$ cat src/rtl/button_event_classifier.sv
// Turns a debounced button level into one-cycle short/long/repeat events.
// Define DOUBLE_CLICK_EN to add the double-click window (WAIT_DBL/DBL_HOLD).
module button_event_classifier #(
  parameter int LONG_CYCLES   = 25000000,
  parameter int REPEAT_CYCLES = 5000000,
  parameter int DBL_CYCLES    = 12500000,
  parameter int CNT_W         = 25
) (
  input  logic clk,
  input  logic reset,
  input  logic btn,
  output logic short_pulse,
  output logic long_pulse,
  output logic repeat_pulse,
  output logic dbl_pulse,
  output logic held
);

  localparam logic [2:0] IDLE     = 3'd0;
  localparam logic [2:0] PRESSED  = 3'd1;
  localparam logic [2:0] LONG     = 3'd2;
`ifdef DOUBLE_CLICK_EN
  localparam logic [2:0] WAIT_DBL = 3'd3;
  localparam logic [2:0] DBL_HOLD = 3'd4;
  localparam logic [CNT_W-1:0] DBL_LAST = CNT_W'(DBL_CYCLES - 1);
`endif

  localparam logic [CNT_W-1:0] LONG_LAST   = CNT_W'(LONG_CYCLES - 1);
  localparam logic [CNT_W-1:0] REPEAT_LAST = CNT_W'(REPEAT_CYCLES - 1);

  localparam longint MAX_CYCLES =
    64'((LONG_CYCLES > REPEAT_CYCLES)
        ? ((LONG_CYCLES > DBL_CYCLES) ? LONG_CYCLES : DBL_CYCLES)
        : ((REPEAT_CYCLES > DBL_CYCLES) ? REPEAT_CYCLES : DBL_CYCLES));

  // Reject configurations whose terminal counts cannot be represented.
  if (LONG_CYCLES < 2 || REPEAT_CYCLES < 2 ||
      (MAX_CYCLES - 64'sd1) >= (64'sd1 <<< CNT_W)) begin : g_bad_cfg
    $error("button_event_classifier: invalid cycle parameters for CNT_W");
  end

  logic [2:0]       state, state_nxt;
  logic [CNT_W-1:0] count, count_nxt;
  logic             armed;
  logic             short_nxt, long_nxt, repeat_nxt, dbl_nxt, held_nxt;

  always_comb begin
    state_nxt  = state;
    count_nxt  = count;
    short_nxt  = 1'b0;
    long_nxt   = 1'b0;
    repeat_nxt = 1'b0;
    dbl_nxt    = 1'b0;
    case (state)
      IDLE: begin
        if (btn && armed) begin
          state_nxt = PRESSED;
          count_nxt = '0;
        end
      end
      // Release wins over the long-press terminal count on the same edge.
      PRESSED: begin
        if (!btn) begin
`ifdef DOUBLE_CLICK_EN
          state_nxt = WAIT_DBL;
`else
          state_nxt = IDLE;
          short_nxt = 1'b1;
`endif
          count_nxt = '0;
        end else if (count == LONG_LAST) begin
          state_nxt = LONG;
          long_nxt  = 1'b1;
          count_nxt = '0;
        end else begin
          count_nxt = count + 1'b1;
        end
      end
      LONG: begin
        if (!btn) begin
          state_nxt = IDLE;
          count_nxt = '0;
        end else if (count == REPEAT_LAST) begin
          repeat_nxt = 1'b1;
          count_nxt  = '0;
        end else begin
          count_nxt = count + 1'b1;
        end
      end
`ifdef DOUBLE_CLICK_EN
      // A second press wins over window expiry on the same edge.
      WAIT_DBL: begin
        if (btn) begin
          state_nxt = DBL_HOLD;
          dbl_nxt   = 1'b1;
          count_nxt = '0;
        end else if (count == DBL_LAST) begin
          state_nxt = IDLE;
          short_nxt = 1'b1;
          count_nxt = '0;
        end else begin
          count_nxt = count + 1'b1;
        end
      end
      DBL_HOLD: begin
        if (!btn) begin
          state_nxt = IDLE;
          count_nxt = '0;
        end
      end
`endif
      default: begin
        state_nxt = IDLE;
        count_nxt = '0;
      end
    endcase
    held_nxt = (state_nxt == PRESSED) || (state_nxt == LONG);
  end

  // A level held through reset stays ignored until the button is seen released.
  always_ff @(posedge clk or posedge reset) begin
    if (reset) begin
      state        <= IDLE;
      count        <= '0;
      armed        <= 1'b0;
      short_pulse  <= 1'b0;
      long_pulse   <= 1'b0;
      repeat_pulse <= 1'b0;
      dbl_pulse    <= 1'b0;
      held         <= 1'b0;
    end else begin
      state        <= state_nxt;
      count        <= count_nxt;
      armed        <= armed | ~btn;
      short_pulse  <= short_nxt;
      long_pulse   <= long_nxt;
      repeat_pulse <= repeat_nxt;
      dbl_pulse    <= dbl_nxt;
      held         <= held_nxt;
    end
  end

endmodule

$ cat config.mk
export PLATFORM = ihp-sg13g2
export DESIGN_NAME = button_event_classifier
export DESIGN_NICKNAME = d
export VERILOG_FILES = /design/src/rtl/button_event_classifier.sv
export SDC_FILE = /design/constraint.sdc
export NUM_CORES = 1
export LEC_CHECK = 0
export ABC_AREA = 1
export BUFFER_PORTS_ARGS = -buffer_cell sg13g2_buf_2
export CAP_MARGIN = 20
export CORE_MARGIN = 20
export CORE_UTILIZATION = 59
export DETAILED_ROUTE_END_ITERATION = 6
export GPL_TIMING_DRIVEN = 0
export HOLD_SLACK_MARGIN = 0.1
export PLACE_DENSITY = 0.9
export SLEW_MARGIN = 20
export SYNTH_ARGS = -nofsm -noshare
export SYNTH_HDL_FRONTEND = slang
export SYNTH_SLANG_ARGS = --single-unit
$ cat constraint.sdc
create_clock -name clk -period 1.2 [get_ports clk]
set_input_delay 0.12 -clock clk [delete_from_list [all_inputs] [get_ports clk]]
set_output_delay 0.12 -clock clk [all_outputs]
set_load 0.02 [all_outputs]
==> reports/qor.yml, run 1 <==
timing:
  max_freq_ghz: 0.825
  hold_viol_final: 0
  finalSetupViolations: 4
  maxSlewViolCount: 0
  drv_fanout: 0
  grt_setup_unrepaired: "yes"
  finalCritPeriodShare: 1.01
  skew_ps: 2.94
  tightest_slew_ps: 217
  timing.slew.headroom: 0.913
  layout_setup_ws_ps: -12.4
  min_period_ps: 1210
critical_path:
  start_kind: "flip-flop"
  crit_path_max_incr_delay_ps: 250
  critical_path_class: "reg2reg"
  arrival_ps: 1310
  crit_fanout: 8
  crit_slowest_cell: "dfrbpq_1"
  crit_family: "simple AND/OR/NAND/NOR gates"
  worst-path-buf-inv: 1
  required_ps: 1300
  crit_chain: "nor3_1 > nor2b_1 > nand3_1 > nor2_1 > nor2_2 > nor3_2 > buf_8 > nor3_1"
  cpMostUsedCell: "nor3_1"
  crit_path_end_kind: "flip-flop"
flow_run:
  maxCapViolCount: 0
grt:
  track_usage: 0.0559
  grt_overflow_total: 0
  grt_start_max_net_pins: 9
  grt_pass1_wl_mm: 7.65
  grt_pass1_vias: 1377
  antenna_found_initial: 0
drt:
  drtPass1Iterations: 4
  viasPerCell: 5.99
  drc_errors: 0
  postRouteAntennaNets: 0
  finalWirelength_mm: 4.90
  drt_iter0_drc: 124
  routedWlPerCell_um: 20.6
  vias: 1425
yosys:
  syn_nets: 207
  synth_most_common_cell: "nor2_1"
  synth-seq-area-share: 0.516
  synth_common_cells: "nor2_1 (41), dfrbpq_1 (32), nor3_1 (28)"
  yosysWarnings: 1
  synth_area_leader_cell: "dfrbpq_1"
  avgSynthCellArea_um2: 14.9
  syn_area_mm2: 0.00304
  synth-seq-cells: 32
  synth_cells: 204
  synthDistinctLibCells: 24
  ys.flop_type: "dfrbpq_1"
  synth_top_area_frac: 0.516
  netlist_top_cells_area: "dfrbpq_1 (52%), nor2_1 (9.8%), nor3_1 (8.4%), nand2_1 (5.3%), inv_1 (4.5%)"
floorplanning:
  initial_core_util: 0.625
  rows: 18
  fp.coreArea_mm2: 0.00487
  die_x_um: 112
  ioPinCount: 8
  die_h_um: 112
  taps: 0
  dieArea_mm2: 0.0125
clock_tree:
  clock_path_buffers: 2
  cts_made_buffers: 9
  root_buffer: "buf_4"
  cts_sinks: 32
  insertion_delay_ps: 220
  clk_pin_slew_ps: 40
  htree_levels: 3
  cts_tree: "built"
outcome:
  outcome: "finished, violations left"
  violations: "setup timing"
pwr:
  power_mw: 2.19
  power_leakage_nw: 102
  power.density_mw_per_mm2: 623
  ir_drop_mv: 5.40
placement:
  placedCellCount: 215
  gp_congestion: 0.467
  portBuffers: 6
  post-dp-hpwl_mm: 3.43
layout:
  fill_cells: 226
  multi_input_area_mm2: 0.00138
  n_antenna_cell: 0
  area_growth_pct: 15.5
  layout.nets: 243
  final_cells: 238
  seqCellArea_mm2: 0.00159
  drive_gt1_frac: 0.294
min_path:
  min_path_type: "in2reg"
[final timing paths]
path / cells after the start / start / slack, ps / end
worst max-delay path: 8 / count[17] / -10 / count[11]
worst min register to register: 1 / state[1] / 300 / short_pulse
worst max register to register: 8 / count[17] / -10 / count[11]
worst min-delay path: 4 / btn / 180 / state[0]
max in group asynchronous: 4 / reset / 520 / count[3]
min in group asynchronous: 3 / reset / 340 / count[10]
[state kept, by name, indices dropped and copies added (netlist names)]
signal / count
count: 25
state: 2
short_pulse: 1
repeat_pulse: 1
armed: 1
long_pulse: 1
held: 1
[through the flow]
stage	worst slack [ps]	util	instance area (um^2)	hold WS, ps	setup TNS [ps]
finish	-12.4	0.721	3510	183	-24.3
global route	-122	0.721	3510	178	-778
CTS	1.80	0.683	3320	168	0
detailed placement	-45.8	0.643	3130	273	-337
global placement	-9.99	0.636	3090	270	-18.0
floorplan	210	-	3040	178	0
[worst min-delay path, delay by kind of cell]
family	cells	cell delay, ps
AND/OR/NAND/NOR	2	120
buffers and inverters	1	70
AO/OA/AOI/OAI	1	50
[layout by cell type (no fill, tap or decap), types with 3 or more instances in the layout]
| cell | instances |
|---|---|
| xnor2_1 | 4 |
| nand4_1 | 3 |
| nand2_1 | 19 |
| o21ai_1 | 3 |
| nor3_2 | 13 |
| nor3_1 | 22 |
| nor2_1 | 36 |
| buf_2 | 7 |
| buf_1 | 16 |
| inv_1 | 23 |
| nor2b_2 | 3 |
| nand2_2 | 10 |
| dfrbpq_1 | 21 |
| inv_2 | 3 |
| nor2_2 | 10 |
| dfrbpq_2 | 11 |
| nand3_1 | 8 |
| buf_4 | 9 |
[power breakdown]
| group | internal [mW] | total, mW | switching, mW |
|---|---|---|---|
| clock network | 0.273 | 0.506 | 0.233 |
| registers | 1.50 | 1.51 | 0.0141 |
| logic | 0.0667 | 0.169 | 0.102 |
[kinds of logic (layout without fill, tap and decap cells)]
group	after synthesis	after routing	share of synthesized area
AND/OR/NAND/NOR	133	133	0.390
other	1	1	0.00239
XOR/XNOR	5	5	0.0239
flip-flops	32	32	0.516
AO/OA/AOI/OAI	5	5	0.0149
buffers and inverters	28	62	0.0531
[final cells by class]
cell class	count	area share
flip-flops and latches	32	0.452
multi-input cells	143	0.394
repair buffers	25	0.0672
tie cells	1	0.00207
inverters	27	0.0450
plain buffers	1	0.00207
clock buffers	9	0.0372
[timing repair]
item / 4_1_cts / 5_1_grt
endpoints found under the hold margin: 2 / 0
setup endpoints to repair: 11 / 22
resized for setup: 0 / 29
setup buffers: 2 / 11
pin swaps: 2 / 9
hold buffers: 1 / 0
[metal layers]
metal,vias up,GRT usage,part of all wire,routed length (um)
Metal1,749,-,-,-
Metal2,630,0.148,0.54,2650
Metal3,46,0.0841,0.40,1950
Metal4,0,0,0.059,287
Metal5,-,0,0,0
Note: power is estimated with default switching activity, not from simulation.
==> inputs of run 2 (changes only) <==
- CAP_MARGIN: 20 -> unset
- CELL_PAD_IN_SITES_DETAIL_PLACEMENT: unset -> 1
- CELL_PAD_IN_SITES_GLOBAL_PLACEMENT: unset -> 1
- CORE_UTILIZATION: 59 -> 47
==> reports/qor.yml, run 2 (same netlist as run 1, synthesis figures left out) <==
timing:
  drv_fanout: 0
  skew_ps: 3.84
  max_freq_ghz: 0.827
  tightest_slew_ps: 247
  hold_viol_final: 0
  finalSetupTns_ps: -12.5
  timing.slew.headroom: 0.901
  finalCritPeriodShare: 1.01
  finalSetupViolations: 3
  maxSlewViolCount: 0
  grt_setup_unrepaired: "yes"
  min_period_ps: 1210
  layout_setup_ws_ps: -9.00
drt:
  drtPass1Iterations: 4
  route.metal4.wl_um: 287
  dr_wl_metal3_mm: 2.29
  viasPerCell: 5.98
  postRouteAntennaNets: 0
  drt_iter0_drc: 83
  drc_errors: 0
  routedWlPerCell_um: 24.6
  finalWirelength_mm: 6.09
  vias: 1483
  wl_metal2_mm: 3.51
  top_layer_used: "Metal4"
layout:
  n_antenna_cell: 0
  area_growth_pct: 19.2
  regMostFlops: "count"
  layout.nets: 253
  final_cell_mix: "nor2_1 (32), inv_1 (22), buf_1 (22)"
  layout_commonest_cell: "nor2_1"
  drive_gt1_frac: 0.331
  largest_register_ffs: 25
  final_cells: 248
  top_regs: "count x25, state x2"
critical_path:
  crit_path_end_kind: "flip-flop"
  crit_slowest_cell: "dfrbpq_1"
  crit_path_max_incr_delay_ps: 190
  start_kind: "flip-flop"
  arrival_ps: 1320
  crit_chain: "nand3_1 > nor2_2 > nand2_2 > nor3_2 > nor2_2 > nor3_2 > buf_8 > nor3_1"
  crit_fanout: 6
  crit_family: "simple AND/OR/NAND/NOR gates"
  critical_path_class: "reg2reg"
  worst-path-buf-inv: 1
  required_ps: 1310
pwr:
  seqPwrFrac: 0.678
  power_mw: 2.23
  internal-power_mw: 1.84
  clkPwrFrac: 0.235
  swShare: 0.173
  power.density_mw_per_mm2: 616
  combPwrFrac: 0.087
  power_leakage_nw: 140
  ir_drop_mv: 3.39
  p_switching_mw: 0.385
placement:
  placedCellCount: 215
  gp_congestion: 0.473
  dp_slack_ps: -86.1
  post-dp-hpwl_mm: 4.04
  portBuffers: 6
clock_tree:
  htree_levels: 3
  cts_tree: "built"
  clk_pin_slew_ps: 40
  cts_made_buffers: 9
  root_buffer: "buf_4"
  cts_sinks: 32
  clock_path_buffers: 2
  insertion_delay_ps: 220
grt:
  antenna_found_initial: 0
  grt_pass1_vias: 1480
  grt_pass1_wl_mm: 9.09
  grt_overflow_total: 0
  track_usage: 0.0593
  grt_start_max_net_pins: 9
floorplanning:
  ioPinCount: 8
  initial_core_util: 0.501
  taps: 0
  die_h_um: 120
  dieArea_mm2: 0.0145
  fp.coreArea_mm2: 0.00606
  rows: 20
  die_x_um: 120
flow_run:
  maxCapViolCount: 0
min_path:
  min_path_type: "in2reg"
outcome:
  violations: "setup timing"
  outcome: "finished, violations left"
## run 2: changes by cell type in the layout (fill, tap and decap cells not counted), moves of 2 or more
| cell | delta |
|---|---|
| nor2_2 | +4 |
| nand2_1 | -2 |
| buf_1 | +6 |
| nor2_1 | -4 |
| nand2_2 | +2 |
| buf_2 | +3 |
## run 2: layout make-up
| type | count | area (um^2) |
|---|---|---|
| buffer | 1 | 7.26 |
| clock buffer | 9 | 131 |
| fill | 422 | 2440 |
| inverter | 27 | 160 |
| multi-input combinational | 143 | 1410 |
| sequential | 32 | 1590 |
| tie | 1 | 7.26 |
| timing repair buffer | 35 | 321 |
## run 2: stage by stage
stage,hold slack (ps),util,cell area [um^2]
floorplan,178,-,3040
global placement,269,0.510,3090
detailed placement,284,0.516,3130
CTS,164,0.550,3330
global route,159,0.598,3620
finish,177,0.598,3620
## run 2: metal layers
layer   GRT usage  vias up
Metal5          0        -
Metal2      0.162      675
Metal1          -      765
Metal4    0.00167        0
Metal3     0.0834       43
## run 2: what timing repair did
action | 4_1_cts | 5_1_grt
setup endpoints to repair | 11 | 23
hold buffers | 1 | 0
pin swaps | 2 | 22
resized for setup | 1 | 39
hold endpoints to repair | 2 | 0
setup buffers | 2 | 21
## run 2: worst reg2reg max path, delay by kind of cell, from the launching register on
kind                   cells  stage delay, ps
DFF                        1             190
buffers and inverters      1             120
and+or+nand+nor            7             790
## run 2: final timing paths
check | from | endpoint | slack, ps | cells past startpoint
hold / removal | btn | state[0] | 180 | 4
setup reg to reg | count[0] | count[16] | -9 | 8
max in group asynchronous | reset | count[15] | 600 | 4
min in group asynchronous | reset | state[1] | 280 | 3
hold reg to reg | state[1] | short_pulse | 290 | 1
setup / recovery | count[0] | count[16] | -9 | 8
## run 2: power by group through the flow
stage	Combinational, mW	Clock, mW	Sequential (mW)
5_1_grt	0.211	0.583	1.51
2_1_floorplan	0.0911	0	1.52
3_5_place_dp	0.141	0	1.52
4_1_cts	0.165	0.536	1.51
6_report	0.194	0.524	1.51
3_3_place_gp	0.133	0	1.52
